File: src/rtl/alu_serial_seq.sv
// rtl/alu_serial_seq.sv - bit-serial sequencer driving a single 1-bit ALU slice
// LSB-first, one bit per clock; SLT runs a forced add/sub compare pass before the result pass.
module alu_serial_seq #(
  parameter int WIDTH = 32
) (
  input  logic             clk,
  input  logic             rst_n,
  input  logic             start,
  input  logic [3:0]       op,
  input  logic [WIDTH-1:0] a,
  input  logic [WIDTH-1:0] b,
  output logic             alu_a,
  output logic             alu_b,
  output logic             alu_cin,
  output logic [3:0]       alu_sel,
  output logic             alu_less,
  input  logic             alu_out,
  input  logic             alu_cout,
  input  logic             alu_set,
  output logic [WIDTH-1:0] result,
  output logic             zero,
  output logic             overflow,
  output logic             busy,
  output logic             done
);

  localparam int IW = $clog2(WIDTH);
  localparam logic [IW-1:0] LAST_IDX = IW'(WIDTH - 1);

  typedef enum logic [1:0] {IDLE, PRE, RUN, DONE} state_t;

  state_t           state, state_next;
  logic [IW-1:0]    idx;
  logic [WIDTH-1:0] a_q, b_q;
  logic [3:0]       op_q;
  logic             carry_q, less_q, zero_q, ovf_q;
  logic             last, is_slt, drive;

  assign last     = (idx == LAST_IDX);
  assign is_slt   = (op_q[1:0] == 2'b11);
  assign drive    = (state == PRE) || (state == RUN);
  assign busy     = (state != IDLE);
  assign done     = (state == DONE);
  assign zero     = zero_q;
  assign overflow = ovf_q;

  always_ff @(posedge clk or negedge rst_n) begin
    if (!rst_n) state <= IDLE;
    else        state <= state_next;
  end

  // Slice inputs depend only on registered state, never on start.
  always_comb begin
    state_next = state;
    alu_a      = 1'b0;
    alu_b      = 1'b0;
    alu_cin    = 1'b0;
    alu_sel    = 4'b0000;
    alu_less   = 1'b0;
    if (drive) begin
      alu_a   = a_q[idx];
      alu_b   = b_q[idx];
      alu_cin = (idx == '0) ? op_q[2] : carry_q;
    end
    case (state)
      IDLE: if (start) state_next = (op[1:0] == 2'b11) ? PRE : RUN;
      PRE: begin
        alu_sel = {op_q[3:2], 2'b10};
        if (last) state_next = RUN;
      end
      RUN: begin
        alu_sel  = op_q;
        alu_less = (is_slt && idx == '0) ? less_q : 1'b0;
        if (last) state_next = DONE;
      end
      DONE:    state_next = IDLE;
      default: state_next = IDLE;
    endcase
  end

  always_ff @(posedge clk or negedge rst_n) begin
    if (!rst_n) begin
      a_q     <= '0;
      b_q     <= '0;
      op_q    <= '0;
      idx     <= '0;
      carry_q <= 1'b0;
      less_q  <= 1'b0;
      zero_q  <= 1'b0;
      ovf_q   <= 1'b0;
      result  <= '0;
    end else begin
      case (state)
        IDLE: if (start) begin
          a_q     <= a;
          b_q     <= b;
          op_q    <= op;
          idx     <= '0;
          carry_q <= op[2];
        end
        PRE: begin
          carry_q <= alu_cout;
          if (last) begin
            // Sign of the exact difference: MSB sum corrected by signed overflow.
            less_q  <= alu_set ^ (alu_cin ^ alu_cout);
            ovf_q   <= alu_cin ^ alu_cout;
            idx     <= '0;
            carry_q <= op_q[2];
          end else begin
            idx <= idx + 1'b1;
          end
        end
        RUN: begin
          carry_q     <= alu_cout;
          result[idx] <= alu_out;
          if (last) begin
            idx    <= '0;
            zero_q <= !alu_out && (result[WIDTH-2:0] == '0);
            if (op_q[1:0] == 2'b10) ovf_q <= alu_cin ^ alu_cout;
            else if (!is_slt)       ovf_q <= 1'b0;
          end else begin
            idx <= idx + 1'b1;
          end
        end
        default: ;
      endcase
    end
  end

endmodule

File: config.mk
export PLATFORM = ihp-sg13g2
export DESIGN_NAME = alu_serial_seq
export DESIGN_NICKNAME = d
export VERILOG_FILES = /design/src/rtl/alu_serial_seq.sv
export SDC_FILE = /design/constraint.sdc
export NUM_CORES = 1
export LEC_CHECK = 0
export ABC_AREA = 0
export BUFFER_PORTS_ARGS = -buffer_cell sg13g2_buf_1
export CORE_MARGIN = 20
export CORE_UTILIZATION = 46
export DETAILED_ROUTE_END_ITERATION = 12
export PLACE_DENSITY_LB_ADDON = 0.15
export SYNTH_ARGS = -nofsm -noshare
export SYNTH_HDL_FRONTEND = slang
export SYNTH_SLANG_ARGS = --single-unit
File: constraint.sdc
create_clock -name clk -period 3.4 [get_ports clk]
set_input_delay 0.68 -clock clk [delete_from_list [all_inputs] [get_ports clk]]
set_output_delay 0.68 -clock clk [all_outputs]
set_load 0.02 [all_outputs]
# After elaboration in Yosys (flattened, before gate mapping)
# Cells that the tools add are included.
[totals]
regBits = 111
output_inout_bits = 44
elab_cells = 76
input_bits = 74
[op_classes]
add_sub_neg = 1
n_eq_ne = 11
bitwise = 2
muxes = 30
n_reduce_logical = 20
order_cmp = 2
[op_table]
columns = ["operator", "n"]
rows = [
  ["bitwise mux 32 bit", 1],
  ["zero test 31 bit", 1],
  ["2-to-1 mux 1 bit", 15],
  ["binary-select mux 1 bit (select 5 bit)", 2],
  ["equality test 2 bit (second input constant)", 5],
  ["2-to-1 mux 5 bit", 2],
  ["case mux 5 bit (2 select lines)", 1],
  ["AND reduction 2 bit", 5],
  ["2-to-1 mux 2 bit", 4],
  ["case mux 2 bit (4 select lines)", 1],
  ["case mux 4 bit (2 select lines)", 1],
  ["less-than comparator 5 x 6 -> 1 bit (second input constant)", 1],
  ["!= test 2 bit (second input constant)", 3],
  ["nonzero test 2 bit", 3],
  ["adder 5 x 1 -> 5 bit (second input constant)", 1],
  ["demux 1 bit (select 5 bit)", 1],
  ["equality test 5 bit (second input constant)", 1],
  ["greater-or-equal comparator 5 x 1 -> 1 bit (second input constant)", 1],
  ["zero test 5 bit", 1],
  ["AND reduction 4 bit", 1],
  ["logical AND 1 bit", 3],
  ["!= test 3 x 2 -> 1 bit (second input constant)", 1],
  ["case mux 1 bit (3 select lines)", 1],
  ["AND reduction 3 bit", 1],
  ["other kinds (8)", 9],
]

# Longest topological paths before layout
# Gate-level depths: netlist (run 1).
[depth]
depth_word = 7
ltp_mapped = 7
mapped_depth_nobuf = 5

# Worst setup path before layout (run 1)
# No wires, ideal clock.
[synth_path]
path_type = "reg-to-output"
from = "register idx[0]"
to = "output port alu_b"
setup_slack_ps = 1734
stages_incl_launch_ff = 7
path_buffers = 2
arrival_ps = 986
path_cell_list = "dfrbpq_1 -> buf_8 -> buf_4 -> mux4_1 -> nor2b_1 -> nor4_1 -> a21oi_1"
[synth_via]
elab_chain_cells = 3
[synth_lines]
columns = ["item", "line_no", "source"]
rows = [
  ["start: declaration", "33", "logic [IW-1:0] idx;"],
  ["start signal: assignment", "110", "idx <= idx + 1'b1;"],
  ["start signal: assignment", "122", "idx <= idx + 1'b1;"],
  ["binary-select mux 1 bit (select 5 bit)", "62", "alu_b = b_q[idx];"],
  ["2-to-1 mux 1 bit (implied by the code)", "62", ""],
  ["2-to-1 mux 1 bit", "60", "if (drive) begin"],
  ["end: declaration", "13", "output logic alu_b,"],
]
# No other way between the ends. The select of a mux whose other input is x is not followed.

# Worst setup path after layout (run 1)
[layout_path]
from = "register idx[4]"
to = "output port alu_b"
# The elaborated chain is that of the path after synthesis.

==> metrics.csv, run 1 <==
metric,value,unit
outcome,"complete, but fails checks",
failing checks,fanout limit,
die height,187,µm
Worst Hold Path EP,less_q,
via count,3583,
largest net degree at the start of global routing,17,
CP Data Required Time,2.72,ns
Reg2Reg Depth,5,
"Top cell by count, worst path",buf_1,
Rows,38,
Skew-Pair Late Insertion Delay,0.30,ns
fin cells,586,
FF-to-FF End,result[1],
min-delay src,less_q,
Final ANT Viol Nets,0,
Clock Pin Slew Worst Setup and Hold Paths,0.03,ns
fin. max-slew vios,0,
CTS Buf Count,17,
Vias per Instance,6.11,
Reg2Reg Launch Point,state[1],
drc violations,0,
Yosys cell types,34,
FF+latch area,5440,µm²
period utilisation layout,0.709,
syn_area_per_cell,22.9,µm²
pre-CTS WS,1.26,ns
Max-Cap Viols,0,
Routed WL per cell,32.3,µm
Clock Tree Buf Depth,2,
Die X-Extent,187,µm
Post-DP Area,10700,µm²
hold slack final,0.286,ns
max-fanout violation count,1,
vias in the first global route,3964,
grt ovf,0,
# Taps,0,
slowest cell on the critical path,dfrbpq_1,
CTS H-tree depth,4,
Metal2 Routed Length,10.3,mm
Slew headroom,0.839,
cell area after layout,11400,µm²
CP Class,register to output port,
RSZ-0062 raised after global routing,no,
Initial DRC Count,145,
final wirelength,18.9,mm
Port Buf Inserts,117,
#FFs+latches synth,111,
gpl congestion,0.540,
crit path DAT,1.73,ns
post-synth net total,508,
Post-CTS Setup Inserts,0,
Mapped Area,9920,µm²
area of the core,21000,µm²
CTS root buf,buf_8,
Total Routing Usage GR,0.0742,
Starting Density,0.472,
yosys warns,1,
area growth from synthesis to layout,15.3,%
maximum vdd drop,0.00822,V
Power per Cell Area,448,nW/µm²
setup_tns,0,ns
Post-Route Utilization,0.544,
"Max FO, Critical Path",8,
clock sink total,111,
nets,661,
hold_buf cts,0,
multi-input logic area,4000,µm²
Worst Setup End Kind,output port,
IO Pins,118,
hpwl dp,15.6,mm
TritonRoute pass-1 iters,4,
clk_skew,0.00270,ns
"critical path, cell by cell",buf_1 > buf_1 > buf_1 > mux4_1 > nor2b_1 > nor4_1 > a21oi_1 > buf_1,
Worst Tran Pin Value,0.404,ns
Pleak,676,nW
prevailing post-synth register cell,dfrbpq_1,
final hold violations,0,
Metal4 routed WL,201,µm
antenna diode count,0,
uppermost layer routed,Metal4,
clock period minus worst slack,2.41,ns
Metal3 wire length,8.47,mm
# setup viols final,0,
fmax,415,MHz
worst hold path type,register to register,
first-pass GRT wire length,28.4,mm
placed insts,568,
layout cell share with drive strength beyond 1,0.0495,
Mapped Cells,434,
fillcell total,1109,
Worst R2R Setup Slack,1.77,ns
Die Footprint,34900,µm²
CTS tree,built,
CP peak stage delay,0.21,ns
antenna violations before repair,0,
proportion of synthesized chip area in sequential cells,0.548,
cts repair resizes,0,
final worst slack,0.991,ns
startpoint types,register,
Worst Hold Depth,2,
Tot Pwr,5.12,mW
metal layers:
metal / GRT usage / vias up
Metal2: 0.186 / 1592
Metal4: 0 / 0
Metal1: - / 1953
Metal3: 0.118 / 38
Metal5: 0 / -
synth_stat cells (2+ instances only):
library cell  number  area, µm²
mux2_1           115       2090
dfrbpq_1         111       5440
nor2_1            36        261
nand2_1           16        116
nand3_1           15        136
nor2b_1           14        127
mux4_1            11        419
nor4_1            11        120
buf_1             10       72.6
buf_2             10       90.7
o21ai_1           10       90.7
a21oi_1            9       81.6
buf_4              7        102
buf_8              6        142
a221oi_1           5       72.6
inv_1              5       27.2
nand4_1            5       54.4
and2_1             4       36.3
nand2b_1           4       36.3
nor2_2             4       43.5
nand3b_1           3       38.1
nor2b_2            3       38.1
or2_1              3       27.2
xnor2_1            3       43.5
a22oi_1            2       21.7
nand2_2            2       21.8
nor3_1             2       18.1
xor2_1             2       29.0
final cells by class:
type,count,share of cell area
Inverter,5,0.00238
Multi-Input combinational cell,284,0.350
Clock buffer,17,0.0655
Sequential cell,111,0.475
Clock inverter,1,0.000476
Timing Repair Buffer,168,0.107
state kept, by name, summed over array words and instances, names as in the netlist:
register	count
carry_q	1
less_q	1
state	2
result	32
op_q	4
zero	1
idx	5
b_q	32
a_q	32
overflow	1
worst max path at each step:
stage | startpoint | endpoint | slack, ns
6_report | idx[4] | alu_b | 0.99
2_1_floorplan | idx[0] | alu_b | 1.73
3_5_place_dp | idx[1] | alu_b | 1.26
3_3_place_gp | idx[4] | alu_b | 1.32
4_1_cts | idx[1] | alu_b | 0.94
5_1_grt | idx[4] | alu_b | 0.84
cells by family after synthesis:
| logic type | share of synthesized area |
|---|---|
| multiplexers | 0.255 |
| AO/OA/AOI/OAI | 0.0282 |
| buffers and inverters | 0.0483 |
| AND/OR/NAND/NOR | 0.114 |
| XOR/XNOR | 0.00732 |
| flip-flops | 0.548 |
power by group:
group	switching, mW	internal (mW)
Combinational	0.599	0.772
Clock	0.362	0.705
Sequential	0.225	2.46
Total	1.19	3.94
cells in the final DEF (no fill, tap or decap), types with 6 or more instances in the layout:
master    instances
dfrbpq_1        111
nor2b_1          14
mux2_1          115
nand2_1          16
inv_1             6
nor4_1           11
buf_16           16
buf_1           168
mux4_1           11
nor2_1           36
o21ai_1          10
a21oi_1           9
nand3_1          15
worst max-delay path, delay by kind of cell (launching register included):
kind / cells / cell delay [ns]
buffers and inverters: 4 / 0.66
AND/OR/NAND/NOR: 2 / 0.25
flip-flops: 1 / 0.21
multiplexers: 1 / 0.18
AO/OA/AOI/OAI: 1 / 0.14
No activity file was read; power rests on OpenSTA's default activity.
==> run 2: changes to the inputs <==
==> constraint.sdc (replaced) <==
create_clock -name clk -period 2.45 [get_ports clk]
set_input_delay 0.49 -clock clk [delete_from_list [all_inputs] [get_ports clk]]
set_output_delay 0.49 -clock clk [all_outputs]
set_load 0.02 [all_outputs]
==> metrics.csv, run 2 (same netlist as run 1, synthesis figures left out) <==
metric,value,unit
first-pass GRT wire length,28.6,mm
hpwl dp,15.6,mm
Top Registers,"a_q: 32 flops, b_q: 32 flops, result: 32 flops",
setup_tns,0,ns
clock sink total,111,
Clock Pin Slew Worst Setup and Hold Paths,0.03,ns
"most common cell after layout, fill and taps aside",buf_1,
via count,3676,
outcome,"complete, but fails checks",
Metal3 wire length,8.54,mm
Initial DRC Count,167,
Metal4 routed WL,228,µm
CP startpoint,idx[1],
gpl congestion,0.536,
maximum vdd drop,0.00760,V
FF-to-FF End,result[1],
slowest cell on the critical path,mux4_1,
TritonRoute pass-1 iters,4,
max-fanout violation count,1,
CTS Buf Count,17,
Rows,38,
# Taps,0,
Power per Cell Area,620,nW/µm²
Worst Setup EP,alu_b,
clk_skew,0.00185,ns
Vias per Instance,6.26,
"Top cell by count, worst path",buf_1,
startpoint types,register,
# setup viols final,0,
hold_buf cts,0,
Routed WL per cell,32.0,µm
fin. max-slew vios,0,
fmax,453,MHz
failing checks,fanout limit,
min-delay src,less_q,
period utilisation layout,0.900,
critical path's top delay family,buffers and inverters,
Metal2 Routed Length,10.0,mm
Port Buf Inserts,117,
antenna diode count,0,
"Max FO, Critical Path",8,
CP Data Required Time,1.96,ns
IO Pins,118,
Worst path depth,6,
cts repair resizes,0,
CP peak stage delay,0.30,ns
final wirelength,18.8,mm
clock period minus worst slack,2.21,ns
CTS root buf,buf_8,
nets,662,
Worst R2R Setup Slack,0.98,ns
buffers and inverters on the worst path,2,
largest net degree at the start of global routing,17,
worst hold path type,register to register,
CP Class,register to output port,
Post-CTS Setup Inserts,0,
Die Footprint,34900,µm²
Starting Density,0.472,
Reg2Reg Launch Point,state[1],
antenna violations before repair,0,
Pleak,671,nW
most frequent cells in the layout,"buf_1, mux2_1, dfrbpq_1, nor2_1",
crit path DAT,1.72,ns
Slew headroom,0.846,
final hold violations,0,
Total Routing Usage GR,0.0739,
Die X-Extent,187,µm
CTS H-tree depth,4,
area growth from synthesis to layout,15.5,%
drc violations,0,
layout cell share with drive strength beyond 1,0.0562,
"critical path, cell by cell",buf_1 > mux4_1 > nor2b_1 > nor4_1 > a21oi_1 > buf_1,
Worst Setup End Kind,output port,
Clock Tree Buf Depth,2,
Final ANT Viol Nets,0,
Reg2Reg Depth,4,
vias in the first global route,4055,
RSZ-0062 raised after global routing,no,
die height,187,µm
Worst Tran Pin Value,0.386,ns
Skew-Pair Late Insertion Delay,0.29,ns
CTS tree,built,
grt ovf,0,
hold slack final,0.283,ns
area of the core,21000,µm²
Max-Cap Viols,0,
## run 2: cell types whose count changed in the layout (fill, tap and decap cells not counted)
cell	change
buf_1	-3
buf_2	+4
## run 2: cell type report
type / count / area, µm²
clock buffers: 17 / 749
clock inverters: 1 / 5.44
fillers: 1134 / 9570
inverters: 5 / 27.2
multi-input cells: 284 / 4000
flip-flops and latches: 111 / 5440
repair buffers: 169 / 1230
## run 2: stage by stage
stage | total power, mW | std cells | area (µm²) | util | setup WS, ns
detailed placement | 5.69 | 569 | 10700 | 0.509 | 0.531
global placement | 5.68 | 569 | 10700 | 0.509 | 0.553
global route | 7.43 | 587 | 11500 | 0.545 | 0.0984
finish | 7.10 | 587 | 11500 | 0.545 | 0.244
CTS | 7.17 | 587 | 11500 | 0.545 | 0.209
floorplan | 5.27 | 434 | 9920 | - | 0.974
## run 2: worst min-delay path by stage
stage,end,cells past startpoint
after detailed placement,less_q,2
after CTS,less_q,2
final,less_q,2
after global placement,less_q,2
after floorplan,less_q,2
after global routing,less_q,2
## run 2: routing by layer
| metal | share of wire | vias up | track usage |
|---|---|---|---|
| Metal1 | - | 1961 | - |
| Metal2 | 0.53 | 1665 | 0.183 |
| Metal3 | 0.45 | 48 | 0.119 |
| Metal4 | 0.012 | 2 | 0 |
| Metal5 | 0.000053 | - | 0 |
## run 2: where the power goes
part	switching [mW]	internal [mW]
registers	0.317	3.41
clock network	0.489	0.978
logic	0.829	1.07
total	1.64	5.46
## run 2: worst min-delay path: cells and delay by family (launching register included)
kind / cells / cell delay [ns]
flip-flops: 1 / 0.18
AND/OR/NAND/NOR: 1 / 0.04
AO/OA/AOI/OAI: 1 / 0.04
==> run 3: changes to the inputs <==
==> constraint.sdc (replaced) <==
create_clock -name clk -period 1.95 [get_ports clk]
set_input_delay 0.39 -clock clk [delete_from_list [all_inputs] [get_ports clk]]
set_output_delay 0.39 -clock clk [all_outputs]
set_load 0.02 [all_outputs]
==> metrics.csv, run 3 (same netlist as run 1, synthesis figures left out) <==
metric,value,unit
outcome,"complete, but fails checks",
failing checks,fanout limit,
gpl congestion,0.535,
Tot Pwr,9.02,mW
Worst Setup End Kind,output port,
Vias per Instance,6.23,
antenna diode count,0,
most frequent cells in the layout,"buf_1, mux2_1, dfrbpq_1, nor2_1",
drc violations,0,
Initial DRC Count,180,
Pleak,665,nW
register share of total power,0.523,
Final ANT Viol Nets,0,
largest net degree at the start of global routing,17,
first-pass GRT wire length,28.4,mm
Starting Density,0.472,
Worst R2R Setup Slack,0.39,ns
switch share,0.232,
clock sink total,111,
Worst Tran Pin Value,0.353,ns
TritonRoute pass-1 iters,4,
Skew-Pair Late Insertion Delay,0.30,ns
Die X-Extent,187,µm
clk_skew,0.0132,ns
final wirelength,18.9,mm
Slew headroom,0.859,
Comb pwr share,0.272,
CTS tree,built,
IO Pins,118,
worst hold path type,input port to register,
CTS H-tree depth,4,
CP Class,register to output port,
Routed WL per cell,31.9,µm
Port Buf Inserts,117,
hpwl dp,15.6,mm
area growth from synthesis to layout,16.6,%
period utilisation layout,0.942,
Die Footprint,34900,µm²
startpoint types,register,
fin. max-slew vios,0,
Clock Pin Slew Worst Setup and Hold Paths,0.03,ns
Post-Route Utilization,0.550,
antenna violations before repair,0,
setup_tns,0,ns
Pint,6.92,mW
fmax,544,MHz
die height,187,µm
FF-to-FF End,carry_q,
Rows,38,
Reg2Reg Launch Point,idx[0],
area of the core,21000,µm²
max-fanout violation count,1,
fillcell total,1132,
clock period minus worst slack,1.84,ns
CTS root buf,buf_8,
RSZ-0062 raised after global routing,yes,
Top Registers,"a_q: 32 flops, b_q: 32 flops, result: 32 flops",
Clock Tree Buf Depth,2,
# Taps,0,
CTS Buf Count,17,
vias in the first global route,4034,
Max-Cap Viols,0,
sw power,2.10,mW
crit path DAT,1.45,ns
Total Routing Usage GR,0.0740,
Reg2Reg Depth,6,
"Max FO, Critical Path",8,
grt ovf,0,
"most common cell after layout, fill and taps aside",buf_1,
# setup viols final,0,
min-delay src,b[13],
Clk pwr share,0.205,
Worst Hold Depth,2,
Worst Hold Path EP,b_q[13],
maximum vdd drop,0.00727,V
Power per Cell Area,779,nW/µm²
CP Data Required Time,1.56,ns
final hold violations,0,
via count,3695,
layout cell share with drive strength beyond 1,0.0843,
nets,668,
-- run 3: cell types whose count changed in the layout (fill, tap and decap cells not counted), sizes merged --
| cell | before | now |
|---|---|---|
| buf | 186 | 192 |
-- run 3: cell type report --
class                           count  area, µm²  share of cell area
Clock buffer                       17        749              0.0648
Inverter                            5       29.0             0.00251
Clock inverter                      1       5.44            0.000471
Multi-Input combinational cell    284       4020               0.347
Sequential cell                   111       5450               0.471
Timing Repair Buffer              175       1320               0.114
-- run 3: power by group through the flow --
stage               Clock, mW  Combinational [mW]  Sequential (mW)
floorplan                   0                2.02             4.60
global placement            0                2.40             4.76
detailed placement          0                2.44             4.76
CTS                      1.88                2.47             4.73
global route             1.95                2.64             4.81
finish                   1.85                2.45             4.72
-- run 3: how the worst max path moves through the flow --
stage / from / end / slack, ns / depth (start not counted)
after detailed placement: idx[1] / alu_b / 0.23 / 6
final: state[1] / alu_cin / 0.11 / 5
after global routing: state[1] / alu_cin / -0.01 / 5
after global placement: idx[1] / alu_b / 0.28 / 6
after CTS: idx[2] / alu_a / 0.00005 / 6
after floorplan: idx[0] / alu_b / 0.57 / 6
-- run 3: what timing repair did --
action,CTS,global route
setup buffers,1,2
gates resized for setup,4,8
pin swaps,1,2
hold buffers,0,0
endpoints found under the setup margin,3,3
-- run 3: metrics by stage --
stage	hold WS (ns)	area (µm²)	std cells	setup slack (ns)
floorplan	0.261	9920	434	0.574
global placement	0.276	10800	572	0.278
detailed placement	0.276	10800	572	0.228
CTS	0.253	11500	591	0.0000452
global route	0.258	11600	593	-0.0106
finish	0.275	11600	593	0.112
-- run 3: routing by layer --
layer | routed length, µm | global-route usage
Metal2 | 9920 | 0.178
Metal3 | 8800 | 0.123
Metal4 | 217 | 0
Metal5 | 0 | 0
-- run 3: critical path, cell delays in order, from the launching register on --
cell and delay (ns):
dfrbpq_1 0.25, buf_1 0.19, xnor2_1 0.33, nor2b_1 0.09, mux2_2 0.17, buf_1 0.12
